===== src/rtl/bridge_timer.sv =====
// Memory-mapped countdown timer behind the processor bridge: CTRL/PRESET/COUNT
// registers, one-shot or auto-reload countdown, maskable level interrupt.
module bridge_timer (
  input  logic        clk,
  input  logic        reset,
  input  logic [1:0]  Addr,
  input  logic        We,
  input  logic [31:0] DIn,
  output logic [31:0] DOut,
  output logic        IRQ
);

  typedef enum logic [1:0] {IDLE, LOAD, CNT, INT} state_t;

  state_t      state;
  logic [3:0]  ctrl;
  logic [31:0] preset;
  logic [31:0] count;
  logic        pend;

  logic        en;
  logic [1:0]  mode;
  logic        im;

  assign en   = ctrl[0];
  assign mode = ctrl[2:1];
  assign im   = ctrl[3];

  // Decrement that floors at zero so COUNT can never wrap.
  function automatic logic [31:0] sat_dec(input logic [31:0] v);
    return (v > 32'd1) ? (v - 32'd1) : 32'd0;
  endfunction

  always_ff @(posedge clk or negedge reset) begin
    if (!reset) begin
      state  <= IDLE;
      ctrl   <= 4'd0;
      preset <= 32'd0;
      count  <= 32'd0;
      pend   <= 1'b0;
    end else begin
      if (We && (Addr == 2'd1))
        preset <= DIn;

      case (state)
        IDLE: begin
          if (en)
            state <= LOAD;
        end
        LOAD: begin
          count <= preset;
          state <= CNT;
        end
        CNT: begin
          if (!en) begin
            state <= IDLE;
          end else begin
            count <= sat_dec(count);
            if (count <= 32'd1) begin
              pend  <= 1'b1;
              state <= INT;
            end
          end
        end
        INT: begin
          if (mode == 2'b01) begin
            pend  <= 1'b0;
            state <= LOAD;
          end else begin
            ctrl[0] <= 1'b0;
            state   <= IDLE;
          end
        end
        default: state <= IDLE;
      endcase

      // Placed last so a software CTRL write overrides the hardware En/pend updates.
      if (We && (Addr == 2'd0)) begin
        ctrl <= DIn[3:0];
        pend <= 1'b0;
      end
    end
  end

  always_comb begin
    DOut = 32'd0;
    case (Addr)
      2'd0:    DOut = {28'd0, ctrl};
      2'd1:    DOut = preset;
      2'd2:    DOut = count;
      default: DOut = 32'd0;
    endcase
  end

  assign IRQ = pend & im;

endmodule


===== config.mk =====
export PLATFORM = asap7
export DESIGN_NAME = bridge_timer
export DESIGN_NICKNAME = d
export VERILOG_FILES = /design/src/rtl/bridge_timer.sv
export SDC_FILE = /design/constraint.sdc
export NUM_CORES = 1
export LEC_CHECK = 0
export BUFFER_PORTS_ARGS = -buffer_cell BUFx2_ASAP7_75t_R
export CORE_MARGIN = 1.2
export CORE_UTILIZATION = 54
export CORNER = BC
export DETAILED_ROUTE_END_ITERATION = 8
export PLACE_DENSITY = 0.79
export REMOVE_ABC_BUFFERS = 1
export SLEW_MARGIN = 20
export SYNTH_ARGS = -nofsm -noshare
export SYNTH_HDL_FRONTEND = slang
export SYNTH_SLANG_ARGS = --single-unit

===== constraint.sdc =====
# times in ps, capacitances in fF
create_clock -name clk -period 200 [get_ports clk]
set_input_delay 20 -clock clk [delete_from_list [all_inputs] [get_ports clk]]
set_output_delay 20 -clock clk [all_outputs]
set_load 2 [all_outputs]

==> metrics.csv, run 1 <==
stage,metric,value,unit
run_status,status,"finished, violations left",
run_status,violations,negative setup slack,
floorplan,die_w,14.06,um
floorplan,die_y,14.06,um
drt,drcViolationCount,0,
grt,overflow,0,
placement,dp_slack,5.258,ps
cts,htree_levels,3,
timing,finClkSkew,3.161,ps
cts,clock_latency,48,ps
yosys,synth-main-ff-cell,DFFASRHQNx1,
worst_setup_path,critical_path_peak_fanout,7,
placement,dp.cells,751,
power_and_ir_drop,power.density,38260,nW/um^2
yosys,yosysWarnings,1,
flow_run,drv_cap,0,
floorplan,fp-row-count,42,
placement,hpwl,1.236,mm
drt,via_per_inst,7.373,
yosys,synth.largest_area_cell,DFFASRHQNx1,
grt,grt_use_total,11.02,%
worst_hold_path,hold_path.class,in -> reg,
grt,grt_pass1_vias,5822,
timing,fmax,4994,MHz
timing,final.period_utilization,100.1,%
timing,worst_slack,-0.2410,ps
cells_and_area,antenna_cells,0,
cells_and_area,areaGrowthSynthToFinish,26.97,%
power_and_ir_drop,ir_worst_vdd,0.01043,V
cells_and_area,fillers,661,
power_and_ir_drop,leakage,0.04620,uW
floorplan,initial_utilization,55.80,%
cells_and_area,fin_cells,840,
floorplan,design.core.area,131.7,sq um
floorplan,die_area,197.8,sq um
cts,cts_tree,built,
cts,cts_buffers,9,
yosys,synth_most_common_cell,DFFASRHQNx1,
cts,cts_root_buf,BUFx4,
timing,slew_headroom,74.39,%
drt,wl_per_cell,2.075,um
cells_and_area,multi_input_area,40.63,sq um
grt,grt_pass1_wl,2.820,mm
drt,drt_iter0_drc,167,
worst_setup_path,end_kind,flip-flop,
drt,drtAntennaViolNets,0,
drt,vias,6193,
power_and_ir_drop,total_power,3569,uW
yosys,synthTopCellsByCount,"DFFASRHQNx1, AO21x1, OAI22x1",
worst_setup_path,r2r_cells,6,
yosys,syn_area_per_cell,0.1413,sq um
placement,port_buffers,69,
worst_setup_path,critical_path_class,reg -> reg,
yosys,synth_top_area_share,36.63,%
floorplan,top_level_ports,70,
yosys,async_reset_ff_share,100.0,%
yosys,ys_types,36,
worst_setup_path,worstSetupStartpointType,flip-flop,
cells_and_area,nNetsFinal,788,
yosys,ys_seq_area_share,36.63,%
yosys,syn_area,73.47,sq um
cells_and_area,final_util,70.85,%
worst_setup_path,crit_required,234,ps
cells_and_area,register_area,26.91,sq um
placement,gp_congestion,0.6290,
timing,rsz0062_at_grt,true,
timing,maxSlewViolCount,0,
timing,period_minus_slack,200.2,ps
yosys,ys_top_cells_by_area,"DFFASRHQNx1, OAI22x1, AO21x1",
worst_setup_path,critPathArrivalTime,234,ps
yosys,synthCells,520,
worst_hold_path,holdPathStages,4,
drt,dr.pass1.iters,4,
drt,drt_wl_total,1.743,mm
timing,finalHoldViolations,0,
timing,worstMarginPinSlew,81.96,ps
yosys,ys_seq_elements,71,
cts,path_clk_slew,17,ps
cells_and_area,layout-drive-gt1-share,42.20,%
timing,setup_viol,1,
cts,clk_path_buf_depth,2,
cts,clock-sinks,71,
grt,grt_max_degree,35,
-- logic make-up (layout without fill, tap and decap cells) --
kind of cell | after synthesis | count (layout) | synth area share, %
and+or+nand+nor | 168 | 168 | 21.77
buffers and inverters | 83 | 248 | 8.613
AOI/OAI and AO/OA | 197 | 198 | 32.92
other | 1 | 71 | 0.05954
DFF | 71 | 71 | 36.63
-- layer usage --
layer / up-vias / GRT usage [%] / routed length (um) / part of all wire [%]
M7: - / 0 / 0 / 0
M6: 0 / 0 / 0 / 0
M5: 0 / 3.159 / 51 / 2.9
M4: 53 / 2.882 / 244 / 14
M3: 547 / 22.72 / 869 / 50
M2: 3306 / 25.04 / 577 / 33
M1: 2287 / - / - / -
-- through the flow --
stage	TNS (ps)	hold WS, ps	instance area (sq um)
2_1_floorplan	-3047	3.097	71.22
3_3_place_gp	0	31.29	85.42
5_1_grt	-3.171	3.596	93.28
4_1_cts	0	5.859	92.48
3_5_place_dp	0	30.33	85.42
6_report	-0.2410	6.625	93.28
-- layout make-up --
class	count	area share [%]
clock buffers	15	2.173
clock inverters	1	0.07815
inverters	23	1.110
multi-input cells	366	43.56
flip-flops and latches	71	28.85
well taps	84	2.626
tie cells	71	3.329
repair buffers	209	18.27
-- critical path: stages, from the launching register on --
cell,delay [ps]
DFFASRHQNx1,45
AND4x2,32
BUFx3,21
AND5x1,34
OA211x2,21
AO21x1,14
AO22x1,17
-- flip-flops by register name, summed over array words and instances, names as in the netlist --
| name | cells |
|---|---|
| count | 32 |
| preset | 32 |
| state | 2 |
| pend | 1 |
| ctrl | 4 |
-- cell usage in the layout, fill, tap and decap left out, drive strengths merged --
master     count
DFFASRHQN     71
NAND2         37
OA222          1
OA211          6
AO22           1
OA22          11
OAI21          9
AO21          61
OR4            3
BUF          224
AND2          23
AOI221         1
AND3          22
OR2            1
OR3            6
AO31           8
AO32           5
AND5           9
NAND3          7
AND4          25
NOR2          35
AO221          1
INV           24
OAI22         51
AOI21          9
TIEHI         71
OA21          28
AOI211         1
OA31           5
-- power breakdown --
group          internal [uW]  leakage [uW]  switching (uW)
combinational           1040        0.0362            1180
clock                    255       0.00172             193
sequential               752       0.00824             152
-- timing repair --
action,4_1_cts,5_1_grt
endpoints found under the hold margin,55,0
setup buffers,0,3
endpoints found under the setup margin,0,15
gates resized for setup,0,5
hold buffers,68,0
-- final timing paths --
path | from | end | slack [ps]
max | count[9] | count[28] | -0.2
min | DIn[4] | preset[4] | 7
max reg2reg | count[9] | count[28] | -0.2
min reg2reg | ctrl[0] | state[0] | 51
max in group asynchronous | reset | preset[21] | 162
min in group asynchronous | reset | preset[4] | 8
Note: power is estimated with default switching activity, not from simulation.
==> inputs of run 2 (changes only) <==
--- a/config.mk
+++ b/config.mk
@@ -5,11 +5,13 @@
 export SDC_FILE = /design/constraint.sdc
 export NUM_CORES = 1
 export LEC_CHECK = 0
+export ABC_AREA = 1
 export BUFFER_PORTS_ARGS = -buffer_cell BUFx2_ASAP7_75t_R
 export CORE_MARGIN = 1.2
 export CORE_UTILIZATION = 54
 export CORNER = BC
 export DETAILED_ROUTE_END_ITERATION = 8
+export MAX_ROUTING_LAYER = M5
 export PLACE_DENSITY = 0.79
 export REMOVE_ABC_BUFFERS = 1
 export SLEW_MARGIN = 20
==> run 2 against run 1 <==
  * The run now ends clean
  * Total power is 3.7% lower
  * Sequential share of layout area is 0.31 points higher
  * Largest power group unchanged
  * Die area hardly changed
  * Combinational power is 7% lower
==> metrics.csv, run 2 <==
stage,metric,value,unit
run_status,status,"complete, no violations",
cts,clk_path_buf_depth,2,
power_and_ir_drop,netSwitchingFraction,43.70,%
worst_setup_path,critical_path_class,reg -> reg,
timing,slew_headroom,67.74,%
yosys,yosysWarnings,1,
timing,finClkSkew,2.724,ps
drt,drt_iter0_drc,136,
floorplan,fp-row-count,42,
power_and_ir_drop,power.density,37230,nW/um^2
cts,clock-sinks,71,
cells_and_area,largestRegisters,"count x32, preset x32, ctrl x4",
placement,dp_slack,2.452,ps
grt,grt_pass1_wl,2.615,mm
yosys,syn_area_per_cell,0.1259,sq um
power_and_ir_drop,intPower,1935,uW
drt,wl_m3,858,um
worst_setup_path,end_kind,flip-flop,
drt,vias,5857,
worst_setup_path,worstSetupStartpointType,flip-flop,
worst_setup_path,crit_required,234,ps
drt,wl_m4,158,um
cts,cts_root_buf,BUFx4,
timing,finalHoldViolations,0,
floorplan,die_y,14.07,um
drt,drt_wl_total,1.633,mm
flow_run,drv_cap,0,
grt,grt_use_total,13.40,%
drt,wl_per_cell,1.835,um
cts,htree_levels,3,
cells_and_area,layout-drive-gt1-share,29.03,%
placement,hpwl,1.204,mm
power_and_ir_drop,leakage,0.04578,uW
timing,final.period_utilization,99.82,%
drt,drtAntennaViolNets,0,
floorplan,design.core.area,131.7,sq um
cells_and_area,multi_input_area,40.93,sq um
floorplan,die_area,197.9,sq um
yosys,synth_top_area_share,36.61,%
cts,clock_latency,48,ps
timing,whs,3.865,ps
yosys,syn_area,73.53,sq um
cts,path_clk_slew,17,ps
drt,via_per_inst,6.581,
cells_and_area,antenna_cells,0,
power_and_ir_drop,ir_worst_vdd,0.01077,V
timing,maxSlewViolCount,0,
yosys,synthCells,584,
cells_and_area,final_cell_mix,"BUFx2, INVx1, NOR2x1",
yosys,async_reset_ff_share,100.0,%
yosys,synth-main-ff-cell,DFFASRHQNx1,
timing,rsz0062_at_grt,true,
cells_and_area,register_area,26.91,sq um
yosys,synth_most_common_cell,INVx1,
cells_and_area,areaGrowthSynthToFinish,25.54,%
yosys,ys_seq_area_share,36.61,%
worst_hold_path,hold_path.class,in -> reg,
timing,period_minus_slack,199.6,ps
timing,setup_viol,0,
cts,cts_buffers,9,
floorplan,top_level_ports,70,
cells_and_area,final_common_cell,BUFx2,
drt,dr.pass1.iters,4,
yosys,ys_types,23,
power_and_ir_drop,switchingPower,1502,uW
cells_and_area,nNetsFinal,838,
grt,overflow,0,
yosys,ys_top_cells_by_area,"DFFASRHQNx1, NOR2x1, NAND2x1",
yosys,synth.largest_area_cell,DFFASRHQNx1,
worst_setup_path,critical_path_peak_fanout,12,
yosys,ys_seq_elements,71,
placement,gp_congestion,0.6159,
grt,grt_max_degree,41,
placement,port_buffers,69,
power_and_ir_drop,clock_power_share,12.9,%
timing,tns,0,ps
timing,fmax,5009,MHz
grt,grt_pass1_vias,5672,
floorplan,die_w,14.07,um
power_and_ir_drop,combPwrFrac,59.9,%
timing,worstMarginPinSlew,103.2,ps
cts,cts_tree,built,
drt,m2_length,571,um
yosys,synthTopCellsByCount,"INVx1, NOR2x1, NAND2x1",
power_and_ir_drop,seq_power_share,27.2,%
timing,worst_slack,0.3519,ps
worst_setup_path,critPathArrivalTime,234,ps
power_and_ir_drop,total_power,3437,uW
cells_and_area,fillers,720,
drt,drcViolationCount,0,
floorplan,initial_utilization,55.85,%
## run 2: changes by cell type after synthesis, sizes merged, moves of 11 or more
| cell | previous run | this run |
|---|---|---|
| XOR2 | 0 | 14 |
| INV | 23 | 82 |
| AND2 | 23 | 9 |
| OA22 | 11 | 0 |
| AND3 | 22 | 37 |
| OAI22 | 51 | 0 |
| AND4 | 25 | 0 |
| AO22 | 1 | 32 |
| AOI22 | 0 | 11 |
| NOR2 | 35 | 82 |
| NAND2 | 37 | 83 |
| AOI21 | 9 | 36 |
| BUF | 60 | 28 |
## run 2: kinds of logic after synthesis
group | after synthesis | share of synthesized area [%]
AND/OR/NAND/NOR | 214 | 26.31
other | 1 | 0.05949
AO/OA/AOI/OAI | 173 | 25.92
flip-flops | 71 | 36.61
buffers and inverters | 110 | 7.833
XOR/XNOR | 15 | 3.272
## run 2: what timing repair did
| action | in CTS | in global routing |
|---|---|---|
| hold buffers | 36 | 0 |
| pin swaps | 0 | 2 |
| resized for setup | 0 | 6 |
| setup buffers | 1 | 8 |
| hold endpoints to repair | 62 | 0 |
| cloned | 0 | 1 |
| endpoints found under the setup margin | 3 | 31 |
## run 2: area by class of cell
cell class                      count  area share, %
Tap cell                           84          2.654
Timing Repair Buffer              164          14.37
Sequential cell                    71          29.16
Inverter                           82          3.886
Clock buffer                       15          2.148
Clock inverter                      1        0.07898
Tie cell                           71          3.364
Multi-Input combinational cell    402          44.34
## run 2: metrics by stage
step / std cells / cell area [sq um] / util [%]
after floorplan: 626 / 74.42 / -
after global placement: 828 / 86.53 / 65.73
after detailed placement: 828 / 86.53 / 65.73
after CTS: 881 / 91.30 / 69.35
after global routing: 890 / 92.31 / 70.11
final: 890 / 92.31 / 70.11
## run 2: final timing paths
kind / from / end / slack [ps] / cells past startpoint
setup / recovery: count[19] / count[8] / 0.4 / 8
hold / removal: DIn[6] / preset[6] / 4 / 4
setup reg to reg: count[19] / count[8] / 0.4 / 8
hold reg to reg: preset[29] / count[29] / 49 / 2
max in group asynchronous: reset / count[13] / 130 / 4
min in group asynchronous: reset / count[28] / 11 / 3
## run 2: power by group through the flow
stage / combinational [uW] / sequential (uW) / clock (uW)
2_1_floorplan: 1470 / 1020 / 0
3_3_place_gp: 1930 / 948 / 0
3_5_place_dp: 1960 / 953 / 0
4_1_cts: 1990 / 939 / 444
5_1_grt: 2150 / 948 / 464
6_report: 2060 / 936 / 442
## run 2: worst max-delay path: stages, from the launching register on
cell	delay [ps]
DFFASRHQNx1	47
NAND2x1	20
NOR2x1	17
NAND2x1	18
NOR2x1	13
AOI21x1	16
BUFx5	28
OAI21x1	12
AOI21x1	10
## run 2: routing by layer
layer  vias up  part of all wire [%]  global-route usage [%]
M1        2265                     -                       -
M6           0                     0                       -
M4          59                   9.7                   2.580
M7           -                     0                       -
M3         347                    53                   22.25
M2        3186                    35                   22.36
M5           0                   2.8                   2.653
==> inputs of run 3 (changes only) <==
--- a/config.mk
+++ b/config.mk
@@ -8,12 +8,14 @@
 export ABC_AREA = 1
 export BUFFER_PORTS_ARGS = -buffer_cell BUFx2_ASAP7_75t_R
 export CORE_MARGIN = 1.2
-export CORE_UTILIZATION = 54
+export CORE_UTILIZATION = 55
 export CORNER = BC
+export CTS_BUF_LIST = BUFx8_ASAP7_75t_R
 export DETAILED_ROUTE_END_ITERATION = 8
 export MAX_ROUTING_LAYER = M5
-export PLACE_DENSITY = 0.79
+export PLACE_DENSITY = 0.81
 export REMOVE_ABC_BUFFERS = 1
+export SETUP_SLACK_MARGIN = 40.0
 export SLEW_MARGIN = 20
 export SYNTH_ARGS = -nofsm -noshare
 export SYNTH_HDL_FRONTEND = slang
==> run 3 against run 2 <==
  * The flow now finishes with violations (negative setup slack)
  * Final cell count is 9.3% higher
  * Sequential cell count stayed put
  * First-iteration DRC count is 2.9% higher
  * Utilization is 8.8 points higher
  * Sequential share of layout area is 3.0 points lower
  * Clock skew is 1.9 ps higher
  * Total power is 22% higher
==> metrics.csv, run 3 (synthesis gave the netlist of run 2 again) <==
stage,metric,value,unit
cells_and_area,final_common_cell,BUFx3,
cells_and_area,final_cell_mix,"BUFx3, NOR2x1, DFFASRHQNx1, TIEHIx1, NAND2x1",
cts,clock_latency,44,ps
placement,port_buffers,69,
worst_setup_path,r2r_cells,8,
drt,wl_per_cell,2.090,um
cells_and_area,nNetsFinal,921,
worst_hold_path,holdPathStages,3,
floorplan,design.core.area,130.4,sq um
cells_and_area,layout-drive-gt1-share,43.31,%
drt,dr.pass1.iters,4,
cells_and_area,fin_area,102.9,sq um
timing,tns,-0.7107,ps
floorplan,die_area,194.9,sq um
floorplan,die_w,13.96,um
timing,finalHoldViolations,0,
power_and_ir_drop,total_power,4198,uW
power_and_ir_drop,leakage,0.05650,uW
worst_hold_path,min_from,DIn[22],
cells_and_area,fin_cells,973,
cts,clock-sinks,71,
worst_setup_path,end_kind,flip-flop,
timing,setup_viol,2,
grt,overflow,0,
grt,grt_max_degree,32,
timing,worst_slack,-0.5985,ps
worst_setup_path,r2r-start,count[17],
drt,drcViolationCount,0,
timing,maxSlewViolCount,0,
flow_run,drv_cap,0,
floorplan,die_y,13.96,um
floorplan,fp-row-count,42,
timing,slew_headroom,68.92,%
cts,clk_path_buf_depth,2,
power_and_ir_drop,ir_worst_vdd,0.01362,V
cts,cts_buffers,9,
worst_hold_path,hold_path.class,in -> reg,
worst_setup_path,worstSetupStartpointType,flip-flop,
worst_setup_path,crit_required,227,ps
placement,dp.cells,832,
worst_setup_path,critical_path_class,reg -> reg,
cts,path_clk_slew,12,ps
worst_setup_path,r2r_end,count[21],
cts,cts_tree,built,
drt,drt_wl_total,2.034,mm
placement,placement.cell_area,86.94,sq um
worst_hold_path,hold-path-endpoint,preset[22],
grt,grt_pass1_vias,6083,
worst_setup_path,critical_path_peak_fanout,7,
cells_and_area,antenna_cells,0,
cells_and_area,areaGrowthSynthToFinish,40.02,%
placement,hpwl,1.241,mm
grt,grt_pass1_wl,2.884,mm
cts,htree_levels,3,
timing,worstMarginPinSlew,99.47,ps
drt,via_per_inst,6.712,
timing,rsz0062_at_grt,true,
worst_setup_path,critPathArrivalTime,227,ps
placement,gp_congestion,0.6131,
cts,cts_root_buf,BUFx8,
timing,period_minus_slack,200.6,ps
floorplan,initial_utilization,56.37,%
timing,finClkSkew,4.585,ps
cells_and_area,largestRegisters,"count x32, preset x32, ctrl x4",
drt,drtAntennaViolNets,0,
drt,drt_iter0_drc,140,
run_status,status,"finished, violations left",
drt,vias,6531,
power_and_ir_drop,power.density,40780,nW/um^2
timing,final.period_utilization,100.3,%
worst_setup_path,r2r_setup_slack,-0.6,ps
floorplan,top_level_ports,70,
grt,grt_use_total,15.13,%
timing,fmax,4985,MHz
run_status,violations,negative setup slack,
worst_setup_path,crit_start,count[17],
## run 3: cell count changes in the layout (fill, tap and decap cells not counted), moves of 7 or more
cell	before	now
AO22x1	32	5
AO22x2	0	27
BUFx2	105	66
BUFx3	53	162
BUFx4	9	0
BUFx6f	5	18
BUFx8	3	12
INVx1	82	52
INVx2	0	9
INVx3	1	24
NAND2x1	77	70
NAND2x2	6	13
## run 3: cell type report
class / count / area, sq um
multi-input cells: 402 / 42.02
well taps: 84 / 2.449
clock inverters: 4 / 0.2333
repair buffers: 247 / 21.72
flip-flops and latches: 71 / 26.91
fillers: 522 / 27.48
clock buffers: 12 / 2.100
inverters: 82 / 4.403
tie cells: 71 / 3.106
## run 3: per-layer routing
metal / vias to the layer above / track usage, % / wire [um]
M7: - / - / 0
M4: 62 / 2.990 / 187
M2: 3562 / 23.24 / 652
M1: 2431 / - / -
M6: 0 / - / 0
M5: 0 / 3.189 / 68
M3: 476 / 26.56 / 1126
## run 3: what timing repair did
| item | in CTS | in global routing |
|---|---|---|
| hold buffers | 17 | 11 |
| endpoints found under the setup margin | 66 | 65 |
| hold endpoints to repair | 39 | 11 |
| cloned | 0 | 2 |
| resized for setup | 106 | 39 |
| pin swaps | 9 | 39 |
| setup buffers | 56 | 39 |
## run 3: report_power, final
group          switching (uW)  internal (uW)
Clock                     205            276
Combinational            1410           1360
Sequential                171            772
## run 3: worst max-delay path, stage by stage, from the launching register on
cell	delay, ps
DFFASRHQNx1	46
NAND2x1	19
NOR2x1	16
NAND2x1	16
NOR2x1	12
AOI21x1	26
BUFx6f	24
OAI21x1	12
AOI21x1	9
## run 3: worst max path at each step
stage	end	slack [ps]	cells past startpoint
after floorplan	count[0]	-124	5
after global placement	count[22]	6	8
after detailed placement	count[21]	4	8
after CTS	count[18]	6	8
after global routing	count[25]	-6	8
final	count[21]	-0.6	8
## run 3: through the flow
step	hold WS, ps	utilization (%)	setup slack (ps)
2_1_floorplan	3.097	-	-124.4
3_3_place_gp	35.83	66.66	5.749
3_5_place_dp	35.49	66.66	4.313
4_1_cts	0.004368	74.61	5.511
5_1_grt	-0.4695	78.93	-5.701
6_report	0.4316	78.93	-0.5985
